`src/rtl/chr_tile_fetcher.sv`:
```
// chr_tile_fetcher: reads both CHR bitplanes for one tile row and streams eight 2-bit pixels.
// Define CHR_FLIP_EN to latch and apply the horizontal/vertical flip request bits.
module chr_tile_fetcher #(
   parameter int ADDR_W = 16
) (
   input  logic              clk,
   input  logic              reset,
   input  logic              req_valid,
   output logic              req_ready,
   input  logic              req_table,
   input  logic [7:0]        req_tile,
   input  logic [2:0]        req_row,
   input  logic              req_flip_h,
   input  logic              req_flip_v,
   output logic [ADDR_W-1:0] mem_addr,
   output logic              mem_we,
   output logic [7:0]        mem_wdata,
   input  logic [7:0]        mem_rdata,
   output logic              pix_valid,
   input  logic              pix_ready,
   output logic [1:0]        pix_data,
   output logic              pix_last
);

   typedef enum logic [1:0] {
      IDLE,
      FETCH_LO,
      FETCH_HI,
      SHIFT
   } state_t;

   state_t            state_q, state_d;
   logic              table_q, table_d;
   logic [7:0]        tile_q, tile_d;
   logic [2:0]        row_q, row_d;
   logic [ADDR_W-1:0] addr_q, addr_d;
   logic [7:0]        lo_q, lo_d;
   logic [7:0]        hi_q, hi_d;
   logic [2:0]        count_q, count_d;
   logic [2:0]        row_eff;
   logic [2:0]        bit_idx;

`ifdef CHR_FLIP_EN
   logic              flip_h_q, flip_h_d;
`else
   logic              unused_flip;
   assign unused_flip = req_flip_h | req_flip_v;
`endif

   // CHR address layout: table | tile | plane | row, zero-extended to the port width.
   function automatic logic [ADDR_W-1:0] chr_addr(input logic       tbl,
                                                  input logic [7:0] tile,
                                                  input logic       plane,
                                                  input logic [2:0] row);
      logic [12:0] a;
      a = {tbl, tile, plane, row};
      return ADDR_W'(a);
   endfunction

   always_comb begin
      state_d = state_q;
      table_d = table_q;
      tile_d  = tile_q;
      row_d   = row_q;
      addr_d  = addr_q;
      lo_d    = lo_q;
      hi_d    = hi_q;
      count_d = count_q;
`ifdef CHR_FLIP_EN
      flip_h_d = flip_h_q;
      row_eff  = req_flip_v ? ~req_row : req_row;
`else
      row_eff  = req_row;
`endif

      case (state_q)
         IDLE: begin
            if (req_valid) begin
               table_d = req_table;
               tile_d  = req_tile;
               row_d   = row_eff;
`ifdef CHR_FLIP_EN
               flip_h_d = req_flip_h;
`endif
               addr_d  = chr_addr(req_table, req_tile, 1'b0, row_eff);
               state_d = FETCH_LO;
            end
         end
         FETCH_LO: begin
            lo_d    = mem_rdata;
            addr_d  = chr_addr(table_q, tile_q, 1'b1, row_q);
            state_d = FETCH_HI;
         end
         FETCH_HI: begin
            hi_d    = mem_rdata;
            count_d = 3'd0;
            state_d = SHIFT;
         end
         SHIFT: begin
            if (pix_ready) begin
               if (count_q == 3'd7) begin
                  count_d = 3'd0;
                  state_d = IDLE;
               end else begin
                  count_d = count_q + 3'd1;
               end
            end
         end
         default: state_d = IDLE;
      endcase
   end

   always_ff @(posedge clk) begin
      if (reset) begin
         state_q <= IDLE;
         table_q <= 1'b0;
         tile_q  <= 8'd0;
         row_q   <= 3'd0;
         addr_q  <= '0;
         lo_q    <= 8'd0;
         hi_q    <= 8'd0;
         count_q <= 3'd0;
`ifdef CHR_FLIP_EN
         flip_h_q <= 1'b0;
`endif
      end else begin
         state_q <= state_d;
         table_q <= table_d;
         tile_q  <= tile_d;
         row_q   <= row_d;
         addr_q  <= addr_d;
         lo_q    <= lo_d;
         hi_q    <= hi_d;
         count_q <= count_d;
`ifdef CHR_FLIP_EN
         flip_h_q <= flip_h_d;
`endif
      end
   end

   // Bit 7 leaves first unless a horizontal flip was latched with the request.
   always_comb begin
`ifdef CHR_FLIP_EN
      bit_idx = flip_h_q ? count_q : ~count_q;
`else
      bit_idx = ~count_q;
`endif
   end

   assign req_ready = (state_q == IDLE) && !reset;
   assign mem_addr  = addr_q;
   assign mem_we    = 1'b0;
   assign mem_wdata = 8'd0;
   assign pix_valid = (state_q == SHIFT);
   assign pix_data  = pix_valid ? {hi_q[bit_idx], lo_q[bit_idx]} : 2'b00;
   assign pix_last  = pix_valid && (count_q == 3'd7);

endmodule

```
`config.mk`:
```
export PLATFORM = asap7
export DESIGN_NAME = chr_tile_fetcher
export DESIGN_NICKNAME = d
export VERILOG_FILES = /design/src/rtl/chr_tile_fetcher.sv
export SDC_FILE = /design/constraint.sdc
export NUM_CORES = 1
export LEC_CHECK = 0
export ABC_AREA = 1
export BUFFER_PORTS_ARGS = -buffer_cell BUFx2_ASAP7_75t_R
export CAP_MARGIN = 30
export CORE_MARGIN = 1.5
export CORE_UTILIZATION = 25
export CORNER = TC
export CTS_BUF_LIST = BUFx16f_ASAP7_75t_R
export DETAILED_ROUTE_END_ITERATION = 10
export PLACE_DENSITY_LB_ADDON = 0.1
export SLEW_MARGIN = 20
export SYNTH_ARGS = -nofsm -noshare
export SYNTH_HDL_FRONTEND = slang
export SYNTH_SLANG_ARGS = --single-unit
export TNS_END_PERCENT = 100
```
`constraint.sdc`:
```
# times in ps, capacitances in fF
create_clock -name clk -period 290 [get_ports clk]
set_clock_uncertainty 10 [all_clocks]
set_input_delay 0 -clock clk [delete_from_list [all_inputs] [get_ports clk]]
set_output_delay 0 -clock clk [all_outputs]
set_load 5 [all_outputs]
```
Yosys cells after proc, flatten, opt, wreduce, memory -nomap -nowiden. Index checks and enable logic that the tools add are counted.

Add/subtract/negate cells: 1. Equal/unequal tests: 7. Reduce and logical (&&, ||, !) cells: 10. Magnitude comparators: 1. Multiplexer cells: 14. Bitwise gates (word level): 1.

Operators by type and width (number): one-hot mux 16 bit (2 select lines) (1); two-way mux 16 bit (1); two-way mux 2 bit (4); one-hot mux 2 bit (4 select lines) (1); binary-select mux 1 bit (select 3 bit) (2); two-way mux 3 bit (2); one-hot mux 3 bit (2 select lines) (1); AND reduction 2 bit (3); equality test 2 bit, second input constant (2); less-than comparator 3 x 4 -> 1 bit, second input constant (1); != test 2 x 1 -> 1 bit, second input constant (2); nonzero test 2 bit (2); adder 3 x 1 -> 3 bit, second input constant (1); equality test 3 bit, second input constant (1); inverter 3 bit (1); AND reduction 3 bit (1); equality test 2 x 1 -> 1 bit, second input constant (1); logical AND 1 bit (2); zero test 2 bit (1); two-way mux 1 bit (2); != test 2 bit, second input constant (1); zero test 1 bit (1).

Word-level logic and storage cells: 42. Flip-flop bits (word level): 49. Bits of input ports: 26. Output and inout port bits: 30.

Logic depth before layout (Yosys ltp). Gate-level depths: netlist of run 1.

Depth after elaboration: 4. Mapped depth: 7.

Worst setup path after synthesis of run 1. OpenSTA, ideal clock, no wires.

Path type: flip-flop to flip-flop. Start: register state_q[1]. End: register row_q[0]. Setup time: 17.5 ps. Stages on the path, launching flop included: 6. Path buffers: 1. Arrival: 199.6 ps. Setup slack: 62.9 ps. Required time: 262.5 ps. Cell sequence: DFFHQNx1 AND3x2 INVx3 BUFx12f AOI21x1 OA21x2.

Word-level cells in the longest chain between the ends: 2.

RTL lines: from (decl) (RTL line 32) `state_t state_q, state_d;`; from (signal assigned) (RTL line 127) `state_q <= state_d;`; zero test 2 bit (RTL line 76) `case (state_q)`; AND reduction 2 bit (no line); to (signal assigned) (RTL line 130) `row_q <= row_d;`; to (decl) (RTL line 35) `logic [2:0] row_q, row_d;`.

Every way passes these cells. A chain may end at the register's enable or synchronous reset.

Worst setup path in the final report of run 1.
Start: register count_q[0]. End: output port pix_data[0].

Word-level cells in the longest chain between the ends: 4.

RTL lines: from (decl) (RTL line 39) `logic [2:0] count_q, count_d;`; from (signal assigned) (RTL line 134) `count_q <= count_d;`; inverter 3 bit (RTL line 146) `bit_idx = ~count_q;`; binary-select mux 1 bit (select 3 bit) (RTL line 155) `assign pix_data = pix_valid ? {hi_q[bit_idx], lo_q[bit_idx]} : 2'b00;`; two-way mux 1 bit (not written as such) (RTL line 155); two-way mux 2 bit (RTL line 155); to (decl) (RTL line 21) `output logic [1:0] pix_data,`.

Every way passes these cells. The select of a mux whose other input is x is not followed.

==> results of run 1 <==
==> layout by cell type (no fill, tap or decap), types with 2 or more instances in the layout <==
cell	netlist	routed
NAND2x1	38	38
AND2x2	5	5
BUFx16f	0	5
INVx2	3	4
NOR3x1	2	2
INVx3	2	2
OA21x2	26	26
BUFx3	3	4
OR2x2	2	2
DFFHQNx1	46	45
BUFx2	15	84
OA211x2	16	16
NOR2x1	12	12
INVx1	26	27
AO21x1	16	16
AOI21x1	32	32
NAND2x2	2	2
OAI21x1	5	5
TIELOx1	1	12
==> worst max-delay path, delay by kind of cell (launching register included) <==
family                 cells  cell delay, ps
AND/OR/NAND/NOR            4              81
buffers and inverters      2              54
flip-flops                 1              76
==> synth_stat cells, types with 2 or more instances <==
| master | count |
|---|---|
| NAND2x2 | 2 |
| INVx2 | 3 |
| BUFx2 | 15 |
| BUFx6f | 6 |
| AND2x2 | 5 |
| BUFx4f | 2 |
| AOI21x1 | 32 |
| OAI21x1 | 5 |
| OR2x2 | 2 |
| NOR2x1 | 12 |
| DFFHQNx1 | 46 |
| OA21x2 | 26 |
| AO21x1 | 16 |
| BUFx3 | 3 |
| NOR3x1 | 2 |
| NAND2x1 | 38 |
| INVx1 | 26 |
| INVx3 | 2 |
| OA211x2 | 16 |
==> metal layers <==
metal  global-route usage (%)  vias to the layer above  share of wire [%]
M4                       1.95                       36                6.9
M6                          0                        0                  0
M2                       8.92                     1249                 42
M3                       7.68                       81                 45
M5                       1.85                        0                5.4
M1                          -                     1018                  -
M7                          0                        -                  0
==> path summary, 6_finish.rpt <==
check                            startpoint           end  slack (ps)
worst min register to register  mem_addr[0]   mem_addr[0]          56
worst max register to register   state_q[1]  mem_addr[11]          42
worst min-delay path            req_tile[5]   mem_addr[9]           8
worst max-delay path             count_q[0]   pix_data[0]          26
==> power by group through the flow <==
stage	clock, µW	combinational [µW]	sequential (µW)
detailed placement	0	135	242
finish	200	143	237
global placement	0	135	242
CTS	204	145	237
floorplan	0	124	239
global route	211	152	238
==> cell type report <==
cell class	count	area share (%)
Clock buffer	5	3.71
Clock inverter	3	0.472
Inverter	32	3.58
Multi-Input combinational cell	164	38.8
Sequential cell	46	31.1
Tap cell	86	5.80
Tie cell	12	1.21
Timing Repair Buffer	89	15.3
==> state kept, by name, summed over array words and instances, names as in the netlist <==
register	count
mem_addr	13
hi_q	8
lo_q	8
tile_q	8
count_q	3
row_q	3
state_q	2
table_q	1
==> cell families after synthesis <==
logic type | count (synthesis) | share of synthesized area [%]
other | 1 | 0.126
XOR/XNOR | 1 | 0.463
AO/OA/AOI/OAI | 97 | 30.3
flip-flops | 46 | 38.8
AND/OR/NAND/NOR | 66 | 17.7
buffers and inverters | 60 | 12.6
==> metrics by stage <==
step	setup slack, ps	instance area [µm²]	cells	total power [µW]	hold WS (ps)
floorplan	62.9	35.1	282	363	0.838
global placement	40.2	38.3	386	377	19.8
detailed placement	39.2	38.3	386	377	19.8
CTS	7.08	43.2	437	587	6.06
global route	9.88	43.2	437	601	7.09
finish	26.1	43.2	437	580	7.80
==> what timing repair did <==
action                                  4_1_cts  5_1_grt
hold buffers                                 43        0
setup buffers                                 0        0
resized for setup                             0        1
hold endpoints to repair                     44        0
endpoints found under the setup margin        0        2
==> results.json, run 1 <==
{
  "gp_congestion": 0.498,
  "fin_crit_ps": 264,
  "detailed_place_hpwl_um": 500,
  "fin_tns_setup_ps": 0,
  "drive_gt1_share_pct": 45.3,
  "synth.top_cell.area_share_pct": 38.8,
  "yosys-top-cells-area": "DFFHQNx1 (39%), AOI21x1 (11%), NAND2x1 (9.6%), OA21x2 (7.7%), OA211x2 (5.4%)",
  "synth_area_per_cell_um2": 0.128,
  "m3_length_um": 321,
  "critPathSlowestCell": "DFFHQNx2",
  "clockBufferDepth": 2,
  "rsz0062_at_grt": "false",
  "crit_path_frequent_cell": "NOR2x1",
  "comb_power_share_pct": 24.7,
  "die_h_um": 14.8,
  "crit_type": "register to output pin",
  "numCtsBuffers": 5,
  "hold_viol": 0,
  "grt-ovfl-total": 0,
  "syn2layout_area_growth_pct": 24.9,
  "via_per_inst": 5.46,
  "port-buffer-count": 41,
  "slowest_delay_ps": 76,
  "crit_path_start_kind": "register",
  "ys_seq_area_share_pct": 38.8,
  "cap_viol_max_count": 0,
  "relSlewSlack_pct": 61.8,
  "final_nets": 376,
  "ys_warn_count": 1,
  "yosysTopAreaCell": "DFFHQNx1",
  "synth_area_um2": 34.6,
  "ir_drop_mv": 3.75,
  "wirelength_m2_um": 300,
  "ff2ff_path_depth": 4,
  "p_int_uw": 406,
  "status": "completed",
  "clk_pin_slew_ps": 12,
  "core-area_um2": 136,
  "ff_latch_area_um2": 13.4,
  "track_usage_pct": 4.15,
  "clkPwrFrac_pct": 34.5,
  "firstDrtPassIters": 3,
  "drcViolationCount": 0,
  "fin_util_pct": 31.8,
  "multi_input_area_um2": 16.8,
  "synth_cell_type_count": 31,
  "start_util_pct": 25.4,
  "grt_pass1_wl_mm": 1.10,
  "hold_depth": 5,
  "finalCritPeriodShare_pct": 91.0,
  "ys_ff_latch": 46,
  "synthCells": 271,
  "synth_top_flop_cell": "DFFHQNx1",
  "p_leak_uw": 0.0360,
  "min_path_type": "input pin to register",
  "n_antenna_cell": 0,
  "routed-via-count": 2384,
  "ant_nets": 0,
  "worst_slew_pin_slew_ps": 122,
  "clock_sinks": 46,
  "cts-root-buf": "BUFx16f",
  "synthArstFlopShare_pct": 0,
  "fmax_mhz": 3790,
  "end_kind": "output pin",
  "core.rowCount": 43,
  "detail_route.iter0.violations": 34,
  "worstPathArrival_ps": 254,
  "critPathRequiredTime_ps": 280,
  "io_pins": 56,
  "critPathMaxFanout": 6,
  "cts_max_level": 2,
  "switching_power_uw": 174,
  "slew_violations": 0,
  "p_seq_share_pct": 40.9,
  "p_sw_share_pct": 30.0,
  "wl_um": 710,
  "dieArea_um2": 218,
  "final.fill_count": 684,
  "routedWlPerCell_um": 1.62,
  "die_w_um": 14.8,
  "cp_cell_sequence": "NOR2x1 > INVx1 > NOR2x1 > NOR3x1 > NOR2x1 > BUFx2",
  "power_density_nw_per_um2": 13400,
  "clock_latency_ps": 41,
  "setup_violations": 0,
  "grt_max_degree": 36,
  "grt_pass1_vias": 2320,
  "wl_m4_um": 49,
  "cts_tree": "done"
}
Note: power is estimated with default switching activity, not from simulation.
==> inputs of run 2 (changes only) <==
- PLACE_DENSITY: unset -> 0.46
- PLACE_DENSITY_LB_ADDON: 0.1 -> unset
==> run 2 against run 1 <==
Against the previous run: clock power barely moved; design area did not move; fmax fell by 2.6%; worst setup slack got worse by 6.9 ps; highest routed layer unchanged.
==> results.json, run 2 (synthesized netlist as in run 1, its figures left out) <==
{
  "critPathMaxFanout": 6,
  "core.rowCount": 43,
  "numCtsBuffers": 5,
  "start_util_pct": 25.4,
  "die_w_um": 14.8,
  "worstPathArrival_ps": 261,
  "relSlewSlack_pct": 63.2,
  "fin_tns_setup_ps": 0,
  "m2_usage_pct": 8.74,
  "crit_path_frequent_cell": "NOR2x1",
  "finalCritPeriodShare_pct": 93.4,
  "r2r_slack_ps": 45,
  "min_path_type": "input pin to register",
  "gp_congestion": 0.498,
  "clk_pin_slew_ps": 12,
  "final_nets": 376,
  "grt-ovfl-total": 0,
  "io_pins": 56,
  "grt_pass1_vias": 2365,
  "slowest_delay_ps": 72,
  "hold_depth": 5,
  "worst_slew_pin_slew_ps": 118,
  "grt_use_m3_pct": 7.44,
  "clock_latency_ps": 41,
  "post-cts-setup-buffer-count": 0,
  "syn2layout_area_growth_pct": 24.9,
  "cap_viol_max_count": 0,
  "drive_gt1_share_pct": 45.3,
  "n_antenna_cell": 0,
  "cts-root-buf": "BUFx16f",
  "routedWlPerCell_um": 1.57,
  "via_per_inst": 5.50,
  "slew_violations": 0,
  "fmax_mhz": 3690,
  "routed-via-count": 2403,
  "ant_nets": 0,
  "detailed_place_hpwl_um": 482,
  "largest_register_ffs": 13,
  "ff2ff_path_depth": 4,
  "hold_viol": 0,
  "p_leak_uw": 0.0360,
  "clockBufferDepth": 2,
  "fin_total_pwr_uw": 582,
  "status": "completed",
  "wl_um": 688,
  "end_kind": "output pin",
  "crit_type": "register to output pin",
  "crit_path_start_kind": "register",
  "clock_sinks": 46,
  "final_cell_mix": "BUFx2 (84), DFFHQNx1 (46), NAND2x1 (38)",
  "drcViolationCount": 0,
  "track_usage_pct": 3.98,
  "wl_m4_um": 42,
  "cts_resized": 0,
  "setup_violations": 0,
  "critPathSlowestCell": "DFFHQNx1",
  "final_common_cell": "BUFx2",
  "fin_crit_ps": 271,
  "m4_usage_pct": 1.40,
  "grt_max_degree": 34,
  "crit_family": "simple AND/OR/NAND/NOR gates",
  "core-area_um2": 136,
  "cts_tree": "done",
  "busiest_layer": "M2",
  "power_density_nw_per_um2": 13500,
  "firstDrtPassIters": 2,
  "ir_drop_mv": 4.20,
  "wirelength_m2_um": 299,
  "path_buf_inv": 2,
  "detail_route.iter0.violations": 25,
  "critPathRequiredTime_ps": 280,
  "final.fill_count": 693,
  "cts_max_level": 2,
  "die_h_um": 14.8,
  "m3_length_um": 305,
  "grt_pass1_wl_mm": 1.09,
  "path_depth": 6,
  "rsz0062_at_grt": "false",
  "port-buffer-count": 41,
  "dieArea_um2": 218,
  "cp_cell_sequence": "NOR2x1 > INVx1 > NOR2x1 > NOR3x1 > NOR2x1 > BUFx2"
}
[run 2: worst reg2reg max path, delay by kind of cell, from the launching register on]
family / cells / stage delay (ps)
flops: 1 / 88
buf+inv: 2 / 70
compound gates: 2 / 70
[run 2: worst paths after layout]
check | startpoint | to
hold / removal | req_tile[0] | mem_addr[4]
setup / recovery | count_q[0] | pix_data[1]
setup reg to reg | state_q[1] | mem_addr[12]
hold reg to reg | mem_addr[4] | mem_addr[4]
[run 2: where the power goes]
group / total (µW) / internal [µW] / switching [µW]
clock: 202 / 123 / 78.9
combinational: 143 / 62.2 / 80.8
sequential: 237 / 221 / 15.6
total: 582 / 406 / 175
[run 2: area by class of cell]
cell class	instances	area (µm²)	share of cell area, %
clock buffers	5	1.60	3.71
flip-flops and latches	46	13.4	31.0
well taps	86	2.51	5.80
clock inverters	3	0.219	0.506
multi-input cells	164	16.8	38.8
inverters	32	1.55	3.58
repair buffers	89	6.62	15.3
tie cells	12	0.525	1.21
[run 2: per-layer routing]
metal	vias up	part of all wire, %
M1	1018	-
M2	1268	43
M3	81	44
M4	36	6.1
M5	0	6.0
M6	0	0
M7	-	0
[run 2: timing repair]
| item | CTS | global route |
|---|---|---|
| endpoints found under the setup margin | 0 | 0 |
| hold endpoints to repair | 44 | 0 |
| hold buffers | 43 | 0 |
[run 2: stage by stage]
step / hold slack [ps] / cell area [µm²] / utilization (%) / setup slack, ps / std cells
2_1_floorplan: 0.838 / 35.1 / - / 62.9 / 282
3_5_place_dp: 19.7 / 38.3 / 28.1 / 44.4 / 386
4_1_cts: 6.18 / 43.2 / 31.8 / 16.2 / 437
3_3_place_gp: 19.8 / 38.3 / 28.1 / 42.5 / 386
6_report: 7.33 / 43.2 / 31.8 / 19.1 / 437
5_1_grt: 7.99 / 43.2 / 31.8 / 7.74 / 437
==> inputs of run 3 (changes only) <==
--- a/config.mk
+++ b/config.mk
@@ -14,4 +14,5 @@
 export CTS_BUF_LIST = BUFx16f_ASAP7_75t_R
 export DETAILED_ROUTE_END_ITERATION = 10
+export GPL_TIMING_DRIVEN = 0
 export PLACE_DENSITY = 0.46
 export SLEW_MARGIN = 20
==> constraint.sdc (replaced) <==
# times in ps, capacitances in fF
create_clock -name clk -period 290 [get_ports clk]
set_clock_uncertainty 10 [all_clocks]
set_input_delay 29 -clock clk [delete_from_list [all_inputs] [get_ports clk]]
set_output_delay 29 -clock clk [all_outputs]
set_load 5 [all_outputs]
==> run 3 against run 2 <==
Against the previous run: flip-flop and latch count did not move; die area unchanged; total power up 3.5%; sequential share of layout area grew 0.17 points; critical path type unchanged; non-clock buffer count shrank 17; sequential power hardly changed; fmax shrank 3.7%; global-route usage up 0.23 points; largest power group unchanged; first-iteration DRC count increased by 80%; count of clock-buffer cells in the layout grew 1.
==> results.json, run 3 (synthesized netlist as in run 1, its figures left out) <==
{
  "status": "completed",
  "core-area_um2": 136,
  "die_h_um": 14.8,
  "worst_slew_pin_slew_ps": 91.8,
  "drive_gt1_share_pct": 42.9,
  "track_usage_pct": 4.21,
  "grt-ovfl-total": 0,
  "p_leak_uw": 0.0384,
  "final_cell_mix": "BUFx2 (56), DFFHQNx1 (45), NAND2x1 (38)",
  "final_common_cell": "BUFx2",
  "clk_pin_slew_ps": 11,
  "routedWlPerCell_um": 1.74,
  "clock_latency_ps": 40,
  "grt_max_degree": 14,
  "syn2layout_area_growth_pct": 24.3,
  "setup_violations": 0,
  "firstDrtPassIters": 2,
  "finalCritPeriodShare_pct": 97.0,
  "largest_register_ffs": 13,
  "ff2ff_path_depth": 5,
  "dpl.cell_count": 409,
  "hold_viol": 0,
  "clock_sinks": 46,
  "final_nets": 359,
  "wl_um": 727,
  "numCtsBuffers": 5,
  "r2r-end": "tile_q[6]",
  "ir_drop_mv": 3.59,
  "cap_viol_max_count": 0,
  "end_kind": "output pin",
  "fin_tns_setup_ps": 0,
  "slew_violations": 0,
  "fmax_mhz": 3560,
  "critPathRequiredTime_ps": 251,
  "die_w_um": 14.8,
  "hold_slack_ps": 5.24,
  "cts_tree": "done",
  "fin_util_pct": 31.6,
  "crit_path_start_kind": "register",
  "crit_end": "pix_data[1]",
  "reg2reg_from": "state_q[1]",
  "detailed_place_hpwl_um": 552,
  "power_density_nw_per_um2": 14000,
  "port-buffer-count": 41,
  "cts_max_level": 2,
  "clockBufferDepth": 2,
  "final_cells": 419,
  "grt_pass1_vias": 2304,
  "cts-hold-fix-buffers": 0,
  "fin_crit_ps": 281,
  "cp-startpoint": "count_q[1]",
  "min_path_type": "input pin to register",
  "ant_nets": 0,
  "r2r_slack_ps": 52,
  "relSlewSlack_pct": 71.3,
  "start_util_pct": 25.4,
  "crit_type": "register to output pin",
  "routed-via-count": 2326,
  "drcViolationCount": 0,
  "rsz0062_at_grt": "false",
  "core.rowCount": 43,
  "gp_congestion": 0.503,
  "via_per_inst": 5.55,
  "dieArea_um2": 218,
  "n_antenna_cell": 0,
  "critPathMaxFanout": 6,
  "io_pins": 56,
  "worstPathArrival_ps": 242,
  "cts-root-buf": "BUFx16f",
  "grt_pass1_wl_mm": 1.14,
  "detail_route.iter0.violations": 45
}
==> run 3: cell count changes in the layout (fill, tap and decap cells not counted), sizes merged <==
cell  previous run  this run
INV             35        33
BUF             94        78
==> run 3: per-layer routing <==
metal / routed length, µm / track usage (%) / share of wire [%] / vias up
M1: - / - / - / 983
M2: 321 / 9.71 / 44 / 1219
M3: 321 / 7.74 / 44 / 90
M4: 47 / 1.53 / 6.5 / 34
M5: 37 / 1.66 / 5.1 / 0
M6: 0 / 0 / 0 / 0
M7: 0 / 0 / 0 / -
==> run 3: final cells by class <==
class | instances | area (µm²)
Timing Repair Buffer | 44 | 3.31
Buffer | 28 | 2.89
Multi-Input combinational cell | 164 | 16.8
Clock buffer | 6 | 1.92
Inverter | 32 | 1.56
Tie cell | 12 | 0.525
Sequential cell | 46 | 13.4
Fill cell | 666 | 93.0
Tap cell | 86 | 2.51
Clock inverter | 1 | 0.0437
==> run 3: what timing repair did <==
action                                  in CTS  in global routing
resized for setup                            3                  2
endpoints found under the setup margin       2                  2
pin swaps                                    1                  0
cloned                                       0                  0
setup buffers                                1                  2
==> run 3: worst max-delay path: stages, from the launching register on <==
cell and delay [ps]:
DFFHQNx2 74, INVx2 29, NAND2x1 19, OAI21x1 18, NOR3x1 18, NOR2x1 14
BUFx2 29
==> run 3: worst min path at each step <==
stage               slack, ps  depth (start not counted)         to   startpoint
finish                      5                          2  tile_q[3]  req_tile[3]
global route                3                          2  tile_q[4]  req_tile[4]
CTS                         4                          2  tile_q[4]  req_tile[4]
detailed placement         49                          2  tile_q[3]  req_tile[3]
global placement           49                          2  tile_q[7]  req_tile[7]
floorplan                  30                          1   row_q[0]   req_row[0]
==> run 3: report_power, final <==
part	leakage, µW	switching (µW)	internal (µW)	total, µW
Sequential	0.0104	14.4	221	236
Clock	0.00310	73.1	143	216
Combinational	0.0249	83.9	66.4	150
Total	0.0384	171	431	602
==> run 3: per-stage QoR <==
stage | setup slack, ps | power, µW | area, µm²
global route | 1.73 | 622 | 43.0
floorplan | 62.9 | 363 | 35.1
finish | 8.72 | 602 | 43.0
detailed placement | 38.3 | 391 | 40.6
CTS | 0.446 | 608 | 42.7
global placement | 38.8 | 391 | 40.6
